### config.mk
export PLATFORM = asap7
export DESIGN_NAME = add_sequencer
export DESIGN_NICKNAME = d
export VERILOG_FILES = /design/src/rtl/add_sequencer.sv
export SDC_FILE = /design/constraint.sdc
export NUM_CORES = 1
export LEC_CHECK = 0
export ABC_AREA = 1
export BUFFER_PORTS_ARGS = -buffer_cell BUFx3_ASAP7_75t_R
export CAP_MARGIN = 5
export CORE_UTILIZATION = 54
export CORNER = BC
export CTS_BUF_LIST = BUFx4_ASAP7_75t_R BUFx8_ASAP7_75t_R
export DETAILED_ROUTE_END_ITERATION = 7
export PLACE_DENSITY = 0.81
export SYNTH_ARGS = -nofsm -noshare
export SYNTH_HDL_FRONTEND = slang
export SYNTH_HIERARCHICAL = 1
export SYNTH_MINIMUM_KEEP_SIZE = 0
export SYNTH_SLANG_ARGS = --single-unit
export TNS_END_PERCENT = 100
### constraint.sdc
# times in ps, capacitances in fF
create_clock -name clk_i -period 470 [get_ports clk_i]
set_input_delay 23.5 -clock clk_i [delete_from_list [all_inputs] [get_ports clk_i]]
set_output_delay 23.5 -clock clk_i [all_outputs]
set_load 2 [all_outputs]
### src/rtl/add_sequencer.sv
// ---------------------------------------------------------------------------
// add_sequencer
//   Multi-precision add/subtract controller. Latches two WORDS*8-bit operands
//   and pushes one 8-bit slice per cycle (LS slice first) through a single
//   shared 8-bit ripple-carry adder. The carry is held in a register between
//   slices. The full result is returned under a start/done handshake.
//
// Ports
//   clk_i    in   1  clock, all state changes on the rising edge
//   rst_i    in   1  synchronous active-high reset
//   start_i  in   1  request, sampled only in IDLE
//   sub_i    in   1  0 = A+B, 1 = A-B, latched with the operands
//   a_i      in   W  operand A
//   b_i      in   W  operand B
//   busy_o   out  1  high while not IDLE
//   done_o   out  1  one-cycle result-valid pulse
//   sum_o    out  W  result, held from done until the next accept
//   cout_o   out  1  carry out of the MS slice (sub: 1 = no borrow)
//   ovf_o    out  1  two's-complement overflow of the W-bit operation
//
// State table
//   IDLE | waiting for start, operands not latched
//   RUN  | one slice per cycle through the shared adder
//   DONE | result valid for exactly one cycle
// ---------------------------------------------------------------------------

// 8-bit ripple-carry slice adder; bit 0 is the LSB and takes the carry-in.
module ripple_carry #(
    parameter int N = 8
) (
    input  logic [N-1:0] a_i,
    input  logic [N-1:0] b_i,
    input  logic         c_i,
    output logic [N-1:0] s_o,
    output logic         c_o
);
    logic [N:0] carry;

    assign carry[0] = c_i;

    for (genvar i = 0; i < N; i++) begin : g_fa
        assign s_o[i]       = a_i[i] ^ b_i[i] ^ carry[i];
        assign carry[i + 1] = (a_i[i] & b_i[i]) | (carry[i] & (a_i[i] ^ b_i[i]));
    end

    assign c_o = carry[N];
endmodule

module add_sequencer #(
    parameter int WORDS = 4
) (
    input  logic                 clk_i,
    input  logic                 rst_i,
    input  logic                 start_i,
    input  logic                 sub_i,
    input  logic [8*WORDS-1:0]   a_i,
    input  logic [8*WORDS-1:0]   b_i,
    output logic                 busy_o,
    output logic                 done_o,
    output logic [8*WORDS-1:0]   sum_o,
    output logic                 cout_o,
    output logic                 ovf_o
);
    localparam int W  = 8 * WORDS;
    // Slice index needs at least one bit even when there is a single slice.
    localparam int KW = (WORDS > 1) ? $clog2(WORDS) : 1;
    localparam logic [KW-1:0] K_LAST = KW'(WORDS - 1);

    typedef enum logic [1:0] {
        IDLE = 2'd0,
        RUN  = 2'd1,
        DONE = 2'd2
    } state_t;

    state_t state_q, state_d;

    logic [W-1:0]  a_q, a_d;
    logic [W-1:0]  b_q, b_d;
    logic          sub_q, sub_d;
    logic          carry_q, carry_d;
    logic [KW-1:0] k_q, k_d;
    logic [W-1:0]  sum_q, sum_d;
    logic          cout_q, cout_d;
    logic          ovf_q, ovf_d;

    logic [W-1:0]  b_eff;
    logic [7:0]    a_slice;
    logic [7:0]    b_slice;
    logic [7:0]    s_slice;
    logic          c_slice;
    logic          accept;
    logic          last_slice;

    // Subtraction is a + ~b + 1; the +1 comes from carry_q being preset to sub.
    assign b_eff      = sub_q ? ~b_q : b_q;
    assign accept     = (state_q == IDLE) && start_i;
    assign last_slice = (k_q == K_LAST);

    always_comb begin
        a_slice = '0;
        b_slice = '0;
        for (int i = 0; i < WORDS; i++) begin
            if (k_q == KW'(i)) begin
                a_slice = a_q[8*i +: 8];
                b_slice = b_eff[8*i +: 8];
            end
        end
    end

    ripple_carry #(.N(8)) u_adder (
        .a_i (a_slice),
        .b_i (b_slice),
        .c_i (carry_q),
        .s_o (s_slice),
        .c_o (c_slice)
    );

    // -----------------------------------------------------------------------
    // FSM: state register
    // -----------------------------------------------------------------------
    always_ff @(posedge clk_i) begin
        if (rst_i) begin
            state_q <= IDLE;
        end else begin
            state_q <= state_d;
        end
    end

    // -----------------------------------------------------------------------
    // FSM: next-state logic
    // -----------------------------------------------------------------------
    always_comb begin
        state_d = state_q;
        unique case (state_q)
            IDLE: if (start_i)    state_d = RUN;
            RUN:  if (last_slice) state_d = DONE;
            DONE:                 state_d = IDLE;
            default:              state_d = IDLE;
        endcase
    end

    // -----------------------------------------------------------------------
    // FSM: outputs
    // -----------------------------------------------------------------------
    always_comb begin
        busy_o = (state_q != IDLE);
        done_o = (state_q == DONE);
    end

    assign sum_o  = sum_q;
    assign cout_o = cout_q;
    assign ovf_o  = ovf_q;

    // -----------------------------------------------------------------------
    // Datapath next-state
    // -----------------------------------------------------------------------
    always_comb begin
        a_d     = a_q;
        b_d     = b_q;
        sub_d   = sub_q;
        carry_d = carry_q;
        k_d     = k_q;
        sum_d   = sum_q;
        cout_d  = cout_q;
        ovf_d   = ovf_q;

        if (accept) begin
            a_d     = a_i;
            b_d     = b_i;
            sub_d   = sub_i;
            carry_d = sub_i;
            k_d     = '0;
        end else if (state_q == RUN) begin
            for (int i = 0; i < WORDS; i++) begin
                if (k_q == KW'(i)) begin
                    sum_d[8*i +: 8] = s_slice;
                end
            end
            carry_d = c_slice;
            if (last_slice) begin
                cout_d = c_slice;
                ovf_d  = (a_q[W-1] == b_eff[W-1]) && (s_slice[7] != a_q[W-1]);
            end else begin
                k_d = k_q + 1'b1;
            end
        end
    end

    always_ff @(posedge clk_i) begin
        if (rst_i) begin
            a_q     <= '0;
            b_q     <= '0;
            sub_q   <= 1'b0;
            carry_q <= 1'b0;
            k_q     <= '0;
            sum_q   <= '0;
            cout_q  <= 1'b0;
            ovf_q   <= 1'b0;
        end else begin
            a_q     <= a_d;
            b_q     <= b_d;
            sub_q   <= sub_d;
            carry_q <= carry_d;
            k_q     <= k_d;
            sum_q   <= sum_d;
            cout_q  <= cout_d;
            ovf_q   <= ovf_d;
        end
    end
endmodule
### asap7_excerpts/config.mk
# From asap7/config.mk (excerpt)
# A value set with ?= is a default, which the design's own settings replace.
export DONT_USE_CELLS          = *x1p*_ASAP7* *xp*_ASAP7*
export DONT_USE_CELLS          += SDF* ICG*
export IO_PLACER_H             ?= M4
export IO_PLACER_V             ?= M5
export PLACE_DENSITY ?= 0.60
export MIN_ROUTING_LAYER       ?= M2
export MIN_CLK_ROUTING_LAYER   ?= M4
export MAX_ROUTING_LAYER       ?= M7
### asap7_excerpts/tech.lef
# From asap7/lef/asap7_tech_1x_201209.lef (excerpt)
LAYER M2
  TYPE ROUTING ;
  DIRECTION HORIZONTAL ;
  WIDTH 0.018 ;
  PITCH 0.045 0.036 ;
END M2
LAYER M3
  TYPE ROUTING ;
  DIRECTION VERTICAL ;
  PITCH 0.036 ;
  WIDTH 0.018 ;
END M3
LAYER M4
  TYPE ROUTING ;
  DIRECTION HORIZONTAL ;
  PITCH 0.048 ;
  WIDTH 0.024 ;
END M4
LAYER M5
  TYPE ROUTING ;
  DIRECTION VERTICAL ;
  PITCH 0.048 ;
  WIDTH 0.024 ;
END M5
LAYER M6
  TYPE ROUTING ;
  DIRECTION HORIZONTAL ;
  PITCH 0.064 ;
  WIDTH 0.032 ;
END M6
LAYER M7
  TYPE ROUTING ;
  DIRECTION VERTICAL ;
  PITCH 0.064 ;
  WIDTH 0.032 ;
  TYPE ROUTING ;
  DIRECTION VERTICAL ;
END M7
# From asap7/lef/asap7sc7p5t_28_R_1x_220121a.lef (excerpt)
SITE asap7sc7p5t
  CLASS CORE ;
  SIZE 0.054 BY 0.270 ;
END asap7sc7p5t
### asap7_excerpts/setRC.tcl
# From asap7/setRC.tcl (excerpt)
# kohm/um and fF/um, for estimates until the routed wires are extracted.
set_layer_rc -layer M2 -resistance 4.62311E-02 -capacitance 1.84542E-01
set_layer_rc -layer M3 -resistance 3.63251E-02 -capacitance 1.53955E-01
set_layer_rc -layer M4 -resistance 2.03083E-02 -capacitance 1.89434E-01
set_layer_rc -layer M5 -resistance 1.93005E-02 -capacitance 1.71593E-01
set_layer_rc -layer M6 -resistance 1.18619E-02 -capacitance 1.76146E-01
set_layer_rc -layer M7 -resistance 1.25311E-02 -capacitance 1.47030E-01
set_wire_rc -signal -resistance 3.23151E-02 -capacitance 1.73323E-01
set_wire_rc -clock -resistance 5.13971E-02 -capacitance 1.44549E-01
### asap7_excerpts/cells.lib
/* Parts of the Liberty data used for synthesis and timing (excerpt, values as in the source). It
   holds, for a selection of cell families, the type with the most instances after synthesis of run
   1. It also covers part of the worst setup path after synthesis of run 1. Delay tables are given
   for some arcs of that path. All files have the units and conditions of the first. Everything else
   is left out. */
/* asap7/lib/NLDM/asap7sc7p5t_AO_RVT_FF_nldm_211120.lib.gz */
library (asap7sc7p5t_AO_RVT_FF_nldm_211120) {
  delay_model : table_lookup;
  capacitive_load_unit (1,ff);
  leakage_power_unit : "1pW";
  time_unit : "1ps";
  voltage_unit : "1V";
  nom_temperature : 0;
  nom_voltage : 0.77;
  operating_conditions (PVT_0P77V_0C) {
    process : 1;
    temperature : 0;
    voltage : 0.77;
  }
  cell (AOI21x1_ASAP7_75t_R) {
    area : 0.11664;
    leakage_power () {
      value : 80.7926;
    }
    pin (Y) {
      direction : output;
      function : "(!A1 * !B) + (!A2 * !B)";
      max_capacitance : 23.04;
    }
    pin (A1) {
      direction : input;
      capacitance : 1.23979;
    }
    pin (A2) {
      direction : input;
      capacitance : 1.08977;
    }
    pin (B) {
      direction : input;
      capacitance : 1.24162;
    }
  }
}
/* asap7/lib/NLDM/asap7sc7p5t_INVBUF_RVT_FF_nldm_220122.lib.gz */
library (asap7sc7p5t_INVBUF_RVT_FF_nldm_211120) {
  lu_table_template (delay_template_7x7_x1) {
    variable_1 : input_net_transition;
    variable_2 : total_output_net_capacitance;
  }
  cell (BUFx3_ASAP7_75t_R) {
    area : 0.08748;
    pin (Y) {
      direction : output;
      function : "A";
      max_capacitance : 92.16;
      timing () {
        related_pin : "A";
        timing_sense : positive_unate;
        timing_type : combinational;
        cell_fall (delay_template_7x7_x1) {
          index_1 ("5, 10, 20, 40, 80, 160, 320");
          index_2 ("1.44, 2.88, 5.76, 11.52, 23.04, 46.08, 92.16");
          values ( \
            "12.1753, 13.7857, 16.5021, 21.2998, 30.376, 48.2728, 83.9723", \
            "13.7892, 15.4008, 18.1104, 22.91, 31.9999, 49.9048, 85.5989", \
            "16.8735, 18.4813, 21.196, 26.0084, 35.091, 52.977, 88.6855", \
            "21.4569, 23.1935, 26.0286, 30.9357, 40.0614, 57.9568, 93.6266", \
            "27.9178, 29.7985, 32.795, 37.8172, 47.0131, 64.9496, 100.498", \
            "36.7644, 38.8452, 42.1467, 47.4446, 56.6964, 74.5096, 110.114", \
            "49.6091, 51.953, 55.6697, 61.3955, 71.0156, 88.8578, 124.479" \
          );
        }
      }
    }
    pin (A) {
      direction : input;
      capacitance : 0.693513;
    }
  }
  cell (INVx3_ASAP7_75t_R) {
    area : 0.0729;
    pin (Y) {
      direction : output;
      function : "!A";
      max_capacitance : 92.16;
      timing () {
        related_pin : "A";
        timing_sense : negative_unate;
        timing_type : combinational;
        cell_rise (delay_template_7x7_x1) {
          index_1 ("5, 10, 20, 40, 80, 160, 320");
          index_2 ("1.44, 2.88, 5.76, 11.52, 23.04, 46.08, 92.16");
          values ( \
            "4.33433, 5.65107, 8.23892, 13.3623, 23.5217, 43.7981, 84.3737", \
            "5.52383, 7.24391, 9.95335, 15.153, 25.1597, 45.4934, 86.1484", \
            "7.22276, 9.47072, 13.0249, 18.538, 28.7518, 48.9035, 89.4119", \
            "9.57215, 12.661, 17.4437, 24.6843, 35.7871, 55.9873, 96.3347", \
            "12.9264, 17.0005, 23.4641, 32.9358, 47.7739, 70.1984, 110.854", \
            "17.9092, 23.2924, 31.8372, 44.9038, 64.3855, 94.2093, 139.247", \
            "25.3584, 32.4478, 43.6872, 61.1956, 87.5443, 127.245, 186.824" \
          );
        }
      }
    }
    pin (A) {
      direction : input;
      capacitance : 1.95945;
    }
  }
}
/* asap7/lib/NLDM/asap7sc7p5t_SIMPLE_RVT_FF_nldm_211120.lib.gz */
library (asap7sc7p5t_SIMPLE_RVT_FF_nldm_250407) {
  cell (NAND2x1_ASAP7_75t_R) {
    area : 0.08748;
    cell_leakage_power : 73.0228;
    leakage_power () {
      value : 73.0228;
    }
    pin (Y) {
      direction : output;
      function : "(!A) + (!B)";
      max_capacitance : 46.08;
    }
    pin (A) {
      direction : input;
      capacitance : 1.07898;
    }
    pin (B) {
      direction : input;
      capacitance : 1.08055;
    }
  }
}
/* asap7/lib/NLDM/asap7sc7p5t_SEQ_RVT_FF_nldm_220123.lib */
library (asap7sc7p5t_SEQ_RVT_FF_nldm_220123) {
  cell (DFFHQNx1_ASAP7_75t_R) {
    area : 0.2916;
    leakage_power () {
      value : 150.698;
    }
    pin (QN) {
      direction : output;
      function : "IQN";
      max_capacitance : 46.08;
    }
    pin (CLK) {
      direction : input;
      capacitance : 0.52201;
    }
    pin (D) {
      direction : input;
      capacitance : 0.62135;
    }
    ff (IQN,IQNN) {
      clocked_on : "CLK";
      next_state : "!D";
    }
  }
}
# Use of the excerpt's cells after synthesis of run 1
# synth_cell_usage
lib_cell	n	area_um2
NAND2x1	167	14.609
DFFHQNx1	104	30.326
AOI21x1	90	10.498
INVx3	16	1.166
BUFx3	5	0.437
types not in the excerpt (26)	336	30.516
all cells	718	87.553

# Cell delays on the worst setup path before layout of run 1
# No wires, ideal clock.
# synth_launch
path_kind	register -> register
launch_clk_at_ps	0.0
# synth_arcs
lib_cell	arc	edge_in_out	input_transition_ps	fanout	load_cap_fF	cell_delay_ps	t_out_ps
DFFHQNx1	CLK to QN	rise to rise	0.0	1	0.58	31.5	31.5
BUFx2	A to Y	rise to rise	11.7	7	5.36	20.7	52.2
INVx1	A to Y	rise to fall	18.9	6	5.71	20.8	72.9
BUFx3	A to Y	fall to fall	30.7	10	10.81	28.0	101.0
NAND2x1	B to Y	fall to rise	21.3	1	1.22	12.3	113.2
AOI21x1	A1 to Y	rise to fall	15.1	1	1.09	9.6	122.8
NOR2x1	A to Y	fall to rise	16.3	1	1.08	10.2	133.0
NAND2x1	B to Y	rise to fall	12.4	1	2.24	10.3	143.3
FAx1	B to CON	fall to rise	14.1	1	1.96	24.1	167.4
INVx3	A to Y	rise to fall	38.3	1	1.65	7.8	175.3
FAx1	CI to CON	fall to rise	10.1	1	1.96	21.6	196.8
INVx3	A to Y	rise to fall	38.0	1	1.65	7.8	204.6
[4 not listed]	--	--	--	--	--	--	--
FAx1	CI to CON	fall to rise	10.1	1	1.96	21.6	284.9
INVx3	A to Y	rise to fall	38.0	1	1.65	7.8	292.7
FAx1	CI to CON	fall to rise	10.1	1	1.96	21.6	314.3
INVx3	A to Y	rise to fall	37.9	1	1.65	7.8	322.0
FAx1	CI to CON	fall to rise	10.1	1	1.96	21.6	343.6
INVx3	A to Y	rise to fall	37.9	1	1.65	7.8	351.4
FAx1	CI to SN	fall to fall	10.1	1	1.96	43.4	394.7
INVx3	A to Y	fall to rise	35.9	1	0.58	7.3	402.1
BUFx2	A to Y	rise to rise	8.6	6	6.58	21.5	423.5
AND2x2	A to Y	rise to rise	22.4	1	1.09	17.1	440.6
AOI21x1	A2 to Y	rise to fall	7.8	1	1.09	7.3	447.9
AOI21x1	A2 to Y	fall to rise	14.4	1	0.62	9.3	457.2
# synth_capture
t_arrival_ps	457.2
t_required_ps	454.7
slack_ps	-2.5

==> results.json, run 1 <==
{
  "outcome": "finished, final reports clean",
  "hold_viol_final": 0,
  "async_flop_share_pct": 0,
  "tightest_slew_ps": 310,
  "max_freq_mhz": 2250,
  "clock_path_buffers": 2,
  "worstSetupPathType": "flop to flop",
  "routed_wl_um": 1680,
  "power.density_nw_per_um2": 7250,
  "clk_pin_slew_ps": 23,
  "cts_buffers": 9,
  "power_leakage_nw": 69.7,
  "drc": 0,
  "maxSlewViolCount": 0,
  "nFillCells": 794,
  "wl_m2_um": 652,
  "r2r_cells": 24,
  "synth.avg_cell_area_um2": 0.122,
  "avgRoutedWirePerCell_um": 1.62,
  "drive_gt1_share_pct": 39.1,
  "dp_hpwl_um": 1200,
  "setup-violations-final": 0,
  "max-cap-violations": 0,
  "min_to": "carry_q$_SDFFE_PP0P_",
  "core_area_um2": 158,
  "ys_top_cells_by_count": "167 x NAND2x1, 104 x DFFHQNx1, 90 x AOI21x1",
  "synth.area.top_cells": "DFFHQNx1 35%, NAND2x1 17%, AOI21x1 12%",
  "slowest_stage": "DFFHQNx2",
  "std_cell_rows": 46,
  "clock_sinks": 104,
  "hp-class": "input port to flop",
  "finalSetupTns_ps": 0,
  "arrival_ps": 483,
  "dr.pass1.iters": 3,
  "r2r_start": "sub_q$_SDFFE_PP0P_",
  "io_buffer_count": 103,
  "drt_iter0_drc": 79,
  "grt_pass1_wl_um": 2790,
  "dp.cells": 883,
  "ys_warn_count": 33,
  "htree_num_levels": 3,
  "cpPeakStageDelay_ps": 56,
  "die_y_um": 14.7,
  "ys_ff_latch": 104,
  "ys_types": 31,
  "stdcell_count": 1034,
  "cts-root-buf": "BUFx4",
  "vias_per_cell": 6.05,
  "r2r_end": "sum_o[31]$_SDFFE_PP0P_",
  "rsz0062_at_grt": "no",
  "path_max_fanout": 11,
  "peakVddDrop_v": 0.00229,
  "synth_seq_area_share_pct": 34.6,
  "antenna_cells": 0,
  "fin_skew_ps": 3.53,
  "syn_area_um2": 87.6,
  "worstPathCellList": "INVx3 > NAND2x1 > AOI21x1 > NOR2x1 > NAND2x1 > FAx1 > INVx3 > FAx1 > INVx3 > FAx1 > INVx3 > FAx1 > INVx3 > FAx1 > INVx3 > FAx1 > INVx3 > FAx1 > INVx3 > FAx1 > INVx3 > BUFx3 > OAI21x1 > AOI21x1",
  "clock_latency_ps": 51,
  "required_ps": 508,
  "m3_length_um": 822,
  "vias": 6258,
  "synth_top_cell_area_share_pct": 34.6,
  "routabilityCongestion": 0.589,
  "nNetsFinal": 1013,
  "final.period_utilization_pct": 94.8,
  "grt_pass1_vias": 6201,
  "grt_max_degree": 69,
  "relSlewSlack_pct": 2.97,
  "period_needed_ps": 445,
  "worst_setup_path_start_kind": "flop",
  "crit_top_cell": "INVx3",
  "start_util_pct": 55.6,
  "cts_tree": "built",
  "route.m4.wl_um": 149,
  "synth_fp_nets": 794,
  "die_w_um": 14.7,
  "yosys.area.top_type": "DFFHQNx1",
  "worstHoldStart": "sub_i",
  "synth.most_common_cell": "NAND2x1",
  "whs_path_depth": 5,
  "synthesis.instances": 718,
  "dieArea_um2": 217,
  "gr-total-overflow": 0,
  "syn2layout_area_growth_pct": 23.6,
  "end_kind": "flop",
  "globalRouteTotalUtil_pct": 10.0,
  "io_pins": 104,
  "antenna_left": 0,
  "worst-r2r-setup-slack_ps": 25,
  "ys.flop_type": "DFFHQNx1"
}
-- sequential cells by signal, indices dropped and copies added, names as in the netlist --
register  flops
b_q          32
carry_q       1
ovf_o         1
k_q           2
sub_q         1
cout_o        1
a_q          32
state_q       2
sum_o        32
-- worst max path at each step --
| stage | to | start | depth (start not counted) |
|---|---|---|---|
| after global routing | sum_o[31]$_SDFFE_PP0P_ | sub_q$_SDFFE_PP0P_ | 24 |
| after detailed placement | ovf_o$_SDFFE_PP0P_ | sub_q$_SDFFE_PP0P_ | 24 |
| after CTS | ovf_o$_SDFFE_PP0P_ | sub_q$_SDFFE_PP0P_ | 24 |
| final | sum_o[31]$_SDFFE_PP0P_ | sub_q$_SDFFE_PP0P_ | 24 |
| after global placement | ovf_o$_SDFFE_PP0P_ | sub_q$_SDFFE_PP0P_ | 24 |
| after floorplan | ovf_o$_SDFFE_PP0P_ | k_q[0]$_SDFFE_PP0P_ | 25 |
-- through the flow --
| step | utilization, % | setup WS, ps | hold WS [ps] | area, um2 | power, mW |
|---|---|---|---|---|---|
| CTS | 68.2 | 1.16 | 0.173 | 107 | 0.778 |
| global route | 68.7 | 3.66 | 4.14 | 108 | 0.806 |
| detailed placement | 61.2 | 0.757 | 36.4 | 96.4 | 0.588 |
| global placement | 61.2 | 9.44 | 36.0 | 96.4 | 0.586 |
| finish | 68.7 | 24.6 | 6.48 | 108 | 0.784 |
| floorplan | - | 3.86 | 26.5 | 87.6 | 0.548 |
-- cell usage in the layout (no fill, tap or decap), drive strengths merged --
cell	instances
BUF	259
NAND2	174
INV	113
DFFHQN	104
AOI21	90
NOR2	65
OAI21	45
AND2	39
OA21	9
AOI22	8
OR2	8
FA	8
XNOR2	5
OAI22	4
AO21	4
XOR2	3
AND3	2
NOR3	1
CKINVDC	1
-- worst max-delay path: cells and delay by family, from the launching register on --
kind	cells	cell delay [ps]
adders and majority gates	8	203
buffers and inverters	10	106
DFF	1	56
and+or+nand+nor	3	35
AOI/OAI and AO/OA	3	31
-- where the power goes --
group	internal [mW]	switching [mW]	leakage (nW)
clock	0.0597	0.118	1.15
combinational	0.106	0.133	51.5
sequential	0.355	0.0119	17.0
-- final cells by class --
| type | instances | area [um2] | area share [%] |
|---|---|---|---|
| Inverter | 108 | 5.55 | 5.13 |
| Clock inverter | 6 | 0.729 | 0.673 |
| Tap cell | 92 | 2.68 | 2.48 |
| Timing Repair Buffer | 249 | 20.1 | 18.6 |
| Sequential cell | 104 | 30.4 | 28.0 |
| Multi-Input combinational cell | 465 | 47.8 | 44.2 |
| Clock buffer | 10 | 1.02 | 0.943 |
-- metal layers --
metal / global-route usage [%] / vias to the layer above / part of all wire (%)
M1: - / 2606 / -
M2: 22.4 / 3318 / 39
M3: 20.4 / 275 / 49
M4: 2.91 / 59 / 8.9
M5: 2.95 / 0 / 3.2
M6: 0 / 0 / 0
M7: 0 / - / 0
-- logic make-up after synthesis --
kind of cell	Yosys count	synth area share, %
simple gates	289	29.8
compound gates	160	21.4
buf+inv	149	10.8
flops	104	34.6
xor+xnor	8	1.47
fa+ha+maj	8	1.87
-- what timing repair did --
action | in CTS | in global routing
endpoints found under the hold margin | 64 | 1
endpoints found under the setup margin | 0 | 5
hold buffers | 127 | 1
gates resized for setup | 0 | 5
setup buffers | 0 | 7
(Power assumes the default switching activity.)
==> run 2, diff against run 1 <==
--- a/config.mk
+++ b/config.mk
@@ -12,7 +12,7 @@
 export CORNER = BC
 export CTS_BUF_LIST = BUFx4_ASAP7_75t_R BUFx8_ASAP7_75t_R
 export DETAILED_ROUTE_END_ITERATION = 7
-export PLACE_DENSITY = 0.81
+export PLACE_DENSITY = 0.78
 export SYNTH_ARGS = -nofsm -noshare
 export SYNTH_HDL_FRONTEND = slang
 export SYNTH_HIERARCHICAL = 1
==> constraint.sdc (replaced) <==
# times in ps, capacitances in fF
create_clock -name clk_i -period 470 [get_ports clk_i]
set_input_delay 94 -clock clk_i [delete_from_list [all_inputs] [get_ports clk_i]]
set_output_delay 94 -clock clk_i [all_outputs]
set_load 2 [all_outputs]
==> results.json, run 2 (synthesis results as in run 1) <==
{
  "nFillCells": 852,
  "worst-r2r-setup-slack_ps": 22,
  "worst_setup_path_start_kind": "flop",
  "grt_pass1_vias": 5695,
  "multi_input_area_um2": 47.8,
  "drt_iter0_drc": 74,
  "clock_sinks": 104,
  "max_freq_mhz": 2230,
  "globalRouteTotalUtil_pct": 9.39,
  "clock_latency_ps": 50,
  "antenna_left": 0,
  "arrival_ps": 489,
  "rsz0062_at_grt": "no",
  "io_buffer_count": 103,
  "finalSetupTns_ps": 0,
  "power.density_nw_per_um2": 7660,
  "hold_viol_final": 0,
  "start_util_pct": 55.6,
  "worstHoldStart": "sum_o[28]$_SDFFE_PP0P_",
  "end_kind": "flop",
  "hp-class": "flop to flop",
  "fin_skew_ps": 3.66,
  "r2r_cells": 23,
  "routed_wl_um": 1570,
  "period_needed_ps": 448,
  "antenna_cells": 0,
  "tightest_slew_ps": 159,
  "nNetsFinal": 887,
  "final_cell_mix": "167 x NAND2x1, 121 x BUFx3, 101 x DFFHQNx1",
  "clock_path_buffers": 2,
  "r2r_start": "k_q[0]$_SDFFE_PP0P_",
  "path_buf_inv": 8,
  "cpLargestDelayFamily": "adder cells",
  "syn2layout_area_growth_pct": 13.0,
  "power_leakage_nw": 64.4,
  "clk_pin_slew_ps": 22,
  "die_w_um": 14.7,
  "cts_buffers": 9,
  "max-cap-violations": 0,
  "setup-violations-final": 0,
  "fin_util_pct": 62.8,
  "min_to": "sum_o[28]$_SDFFE_PP0P_",
  "outcome": "finished, final reports clean",
  "dr.pass1.iters": 3,
  "final.period_utilization_pct": 95.3,
  "htree_num_levels": 3,
  "worstSetupPathType": "flop to flop",
  "layout_commonest_cell": "NAND2x1",
  "std_cell_rows": 46,
  "io_pins": 104,
  "regArea_um2": 30.4,
  "slowest_stage": "DFFHQNx2",
  "core_area_um2": 158,
  "dieArea_um2": 217,
  "grt_max_degree": 41,
  "relSlewSlack_pct": 50.4,
  "vias": 5664,
  "maxSlewViolCount": 0,
  "avgRoutedWirePerCell_um": 1.73,
  "peakVddDrop_v": 0.00291,
  "vias_per_cell": 6.24,
  "cts-root-buf": "BUFx4",
  "grt_pass1_wl_um": 2620,
  "drive_gt1_share_pct": 29.8,
  "gr-total-overflow": 0,
  "whs_path_depth": 1,
  "r2r_end": "ovf_o$_SDFFE_PP0P_",
  "drc": 0,
  "routabilityCongestion": 0.570,
  "worstPathCellList": "NAND2x2 > AOI21x1 > NOR2x1 > NAND2x1 > FAx1 > INVx3 > FAx1 > INVx3 > FAx1 > INVx3 > FAx1 > INVx3 > FAx1 > INVx3 > FAx1 > INVx3 > FAx1 > INVx3 > FAx1 > INVx3 > AND2x2 > AOI21x1 > AOI21x1",
  "cts_tree": "built",
  "cpPeakStageDelay_ps": 64,
  "dp_hpwl_um": 1250,
  "die_y_um": 14.7,
  "required_ps": 512,
  "path_max_fanout": 6
}
## run 2: metal layers
metal / up-vias / global-route usage (%) / part of all wire (%) / routed length (um)
M7: - / 0 / 0 / 0
M6: 0 / 0 / 0 / 0
M5: 0 / 3.03 / 3.6 / 57
M4: 56 / 2.69 / 9.3 / 145
M3: 279 / 18.2 / 48 / 748
M2: 2975 / 22.0 / 39 / 615
M1: 2354 / - / - / -
## run 2: final cells by class
class | count | share of cell area (%)
multi-input combinational | 465 | 48.3
clock buffer | 10 | 1.11
clock inverter | 6 | 0.531
timing repair buffer | 123 | 11.0
inverter | 108 | 5.62
tap | 92 | 2.71
sequential | 104 | 30.7
## run 2: how the worst max path moves through the flow
stage	slack (ps)	depth (start not counted)	startpoint	end
floorplan	4	25	k_q[0]$_SDFFE_PP0P_	ovf_o$_SDFFE_PP0P_
global placement	12	23	k_q[0]$_SDFFE_PP0P_	ovf_o$_SDFFE_PP0P_
detailed placement	5	23	k_q[0]$_SDFFE_PP0P_	ovf_o$_SDFFE_PP0P_
CTS	3	23	k_q[0]$_SDFFE_PP0P_	ovf_o$_SDFFE_PP0P_
global route	0.9	23	k_q[0]$_SDFFE_PP0P_	ovf_o$_SDFFE_PP0P_
finish	22	23	k_q[0]$_SDFFE_PP0P_	ovf_o$_SDFFE_PP0P_
## run 2: through the flow
| stage | cells | setup slack [ps] | power (mW) | hold WS [ps] | area, um2 |
|---|---|---|---|---|---|
| 3_3_place_gp | 887 | 12.1 | 0.585 | 36.0 | 96.8 |
| 6_report | 908 | 22.3 | 0.758 | 37.1 | 98.9 |
| 3_5_place_dp | 887 | 4.53 | 0.587 | 36.4 | 96.8 |
| 4_1_cts | 903 | 3.46 | 0.758 | 36.7 | 98.4 |
| 2_1_floorplan | 718 | 3.86 | 0.548 | 35.1 | 87.6 |
| 5_1_grt | 908 | 0.928 | 0.779 | 38.3 | 98.9 |
## run 2: repair_timing
| action | 4_1_cts | 5_1_grt |
|---|---|---|
| setup endpoints to repair | 0 | 4 |
| gates resized for setup | 0 | 4 |
| setup buffers | 0 | 5 |
| hold endpoints to repair | 0 | 0 |
| hold buffers | 0 | 0 |
## run 2: where the power goes
part | switching [mW] | internal, mW | total [mW] | leakage (nW)
clock | 0.118 | 0.0641 | 0.183 | 1.23
sequential | 0.0127 | 0.355 | 0.368 | 17.1
combinational | 0.125 | 0.0824 | 0.207 | 46.1
## run 2: worst register-to-register path, stage by stage (launching register included)
cell and delay, ps:
DFFHQNx2 64, NAND2x2 26, AOI21x1 12, NOR2x1 10, NAND2x1 10, FAx1 25, INVx3 8, FAx1 22
INVx3 8, FAx1 22, INVx3 8, FAx1 22, INVx3 8, FAx1 22, INVx3 8, FAx1 22
INVx3 8, FAx1 22, INVx3 9, FAx1 45, INVx3 20, AND2x2 19, AOI21x1 8, AOI21x1 12
==> run 3, diff against run 2 <==
--- a/config.mk
+++ b/config.mk
@@ -12,6 +12,7 @@
 export CORNER = BC
 export CTS_BUF_LIST = BUFx4_ASAP7_75t_R BUFx8_ASAP7_75t_R
 export DETAILED_ROUTE_END_ITERATION = 7
+export GPL_TIMING_DRIVEN = 0
 export PLACE_DENSITY = 0.78
 export SYNTH_ARGS = -nofsm -noshare
 export SYNTH_HDL_FRONTEND = slang
==> results.json, run 3 (synthesis results as in run 1) <==
{
  "outcome": "finished, final reports clean",
  "cts_buffers": 9,
  "globalRouteTotalUtil_pct": 10.4,
  "p_sw_uw": 260,
  "stdcell_count": 954,
  "dp.cells": 912,
  "core_area_um2": 158,
  "htree_num_levels": 3,
  "dieArea_um2": 217,
  "antenna_left": 0,
  "final_cell_mix": "165 x NAND2x1, 128 x BUFx3, 104 x DFFHQNx1",
  "antenna_cells": 0,
  "tightest_slew_ps": 60.7,
  "worst_setup_path_start_kind": "flop",
  "die_w_um": 14.7,
  "start_util_pct": 55.6,
  "end_kind": "flop",
  "drc": 0,
  "layout_commonest_cell": "NAND2x1",
  "setup-violations-final": 0,
  "dr.pass1.iters": 4,
  "routabilityCongestion": 0.578,
  "nFillCells": 862,
  "hp-class": "flop to flop",
  "grt_pass1_wl_um": 2800,
  "clk_pin_slew_ps": 22,
  "combPwrFrac_pct": 29.2,
  "io_buffer_count": 102,
  "power_leakage_nw": 70.7,
  "worstSetupPathType": "flop to flop",
  "relSlewSlack_pct": 81.0,
  "path_max_fanout": 10,
  "peakVddDrop_v": 0.00219,
  "dp_hpwl_um": 1390,
  "drt_iter0_drc": 122,
  "clock_sinks": 104,
  "power.density_nw_per_um2": 7460,
  "fin_hold_ws_ps": 36.7,
  "r2r_cells": 25,
  "clkPwrFrac_pct": 23.5,
  "cpLargestDelayFamily": "adder cells",
  "max-cap-violations": 0,
  "nNetsFinal": 933,
  "clock_latency_ps": 51,
  "arrival_ps": 502,
  "std_cell_rows": 46,
  "path_buf_inv": 10,
  "grt_pass1_vias": 5763,
  "swShare_pct": 33.6,
  "max_freq_mhz": 2180,
  "p_int_uw": 515,
  "cts_tree": "built",
  "vias_per_cell": 6.29,
  "maxSlewViolCount": 0,
  "slowest_stage": "FAx1",
  "gr-total-overflow": 0,
  "vias": 5997,
  "required_ps": 514,
  "hold_viol_final": 0,
  "cpPeakStageDelay_ps": 45,
  "routed_wl_um": 1790,
  "drive_gt1_share_pct": 33.4,
  "avgRoutedWirePerCell_um": 1.87,
  "cp.depth": 25,
  "fin_skew_ps": 3.91,
  "fin_util_pct": 66.0,
  "syn2layout_area_growth_pct": 18.8,
  "clock_path_buffers": 2,
  "total_power_uw": 776,
  "io_pins": 104,
  "grt_max_degree": 17,
  "cts-root-buf": "BUFx4",
  "cts_hold_buf": 0,
  "final.period_utilization_pct": 97.4,
  "whs_path_depth": 1,
  "seq_power_share_pct": 47.2,
  "die_y_um": 14.7,
  "period_needed_ps": 458
}
run 3: cell count changes in the layout (fill, tap and decap cells not counted), moves of 2 or more:
cell and delta:
BUFx2 +20, BUFx6f +15, BUFx3 +7, DFFHQNx1 +3
DFFHQNx2 -3, BUFx4 +2, NAND2x1 -2, NAND2x2 +2
run 3: worst reg2reg max path, stage by stage (launching register included):
cell      delay (ps)
DFFHQNx1          41
BUFx6f            19
BUFx6f            20
NAND2x1           17
AOI21x1           11
NOR2x1            11
NAND2x1           12
FAx1              27
INVx3              9
FAx1              23
INVx3              9
FAx1              23
INVx3              9
FAx1              25
INVx3              9
FAx1              23
INVx3              9
FAx1              23
INVx3              9
FAx1              22
INVx3              9
FAx1              45
INVx3             16
AND2x2            17
AOI21x1            8
AOI21x1           10
run 3: final timing paths:
path | from | end | slack [ps]
setup / recovery | sub_q$_SDFFE_PP0P_ | ovf_o$_SDFFE_PP0P_ | 12
hold / removal | sum_o[27]$_SDFFE_PP0P_ | sum_o[27]$_SDFFE_PP0P_ | 37
hold reg to reg | sum_o[27]$_SDFFE_PP0P_ | sum_o[27]$_SDFFE_PP0P_ | 37
setup reg to reg | sub_q$_SDFFE_PP0P_ | ovf_o$_SDFFE_PP0P_ | 12
run 3: what timing repair did:
| item | CTS | global route |
|---|---|---|
| endpoints found under the setup margin | 5 | 1 |
| pin swaps | 3 | 14 |
| hold endpoints to repair | 0 | 0 |
| gates resized for setup | 11 | 16 |
| cloned | 0 | 0 |
| setup buffers | 2 | 25 |
run 3: per-stage QoR:
stage               setup slack (ps)  setup TNS (ps)  cell area [um2]
CTS                             7.38               0              101
global placement               -15.9           -16.3             99.2
detailed placement             -20.5           -36.6             99.2
finish                          12.1               0              104
floorplan                       3.86               0             87.6
global route                   -1.39           -3.23              104
run 3: power groups by stage:
stage          sequential, mW  combinational [mW]  clock [mW]
2_1_floorplan           0.378               0.170           0
3_3_place_gp            0.379               0.212           0
3_5_place_dp            0.380               0.214           0
4_1_cts                 0.366               0.216       0.184
5_1_grt                 0.368               0.236       0.193
6_report                0.366               0.227       0.183
run 3: cell type report:
class | count | area (um2) | area share [%]
Clock inverter | 5 | 0.379 | 0.365
Buffer | 40 | 4.33 | 4.16
Multi-Input combinational cell | 465 | 48.0 | 46.1
Clock buffer | 11 | 1.20 | 1.15
Inverter | 108 | 5.57 | 5.36
Timing Repair Buffer | 129 | 11.5 | 11.1
Sequential cell | 104 | 30.3 | 29.2
Tap cell | 92 | 2.68 | 2.58
run 3: layer usage:
metal  routed length [um]  vias to the layer above  track usage [%]
M7                      0                        -                0
M6                      0                        0                0
M5                     64                        0             3.34
M4                    167                       65             3.08
M3                    871                      280             20.5
M2                    684                     3207             23.7
M1                      -                     2445                -
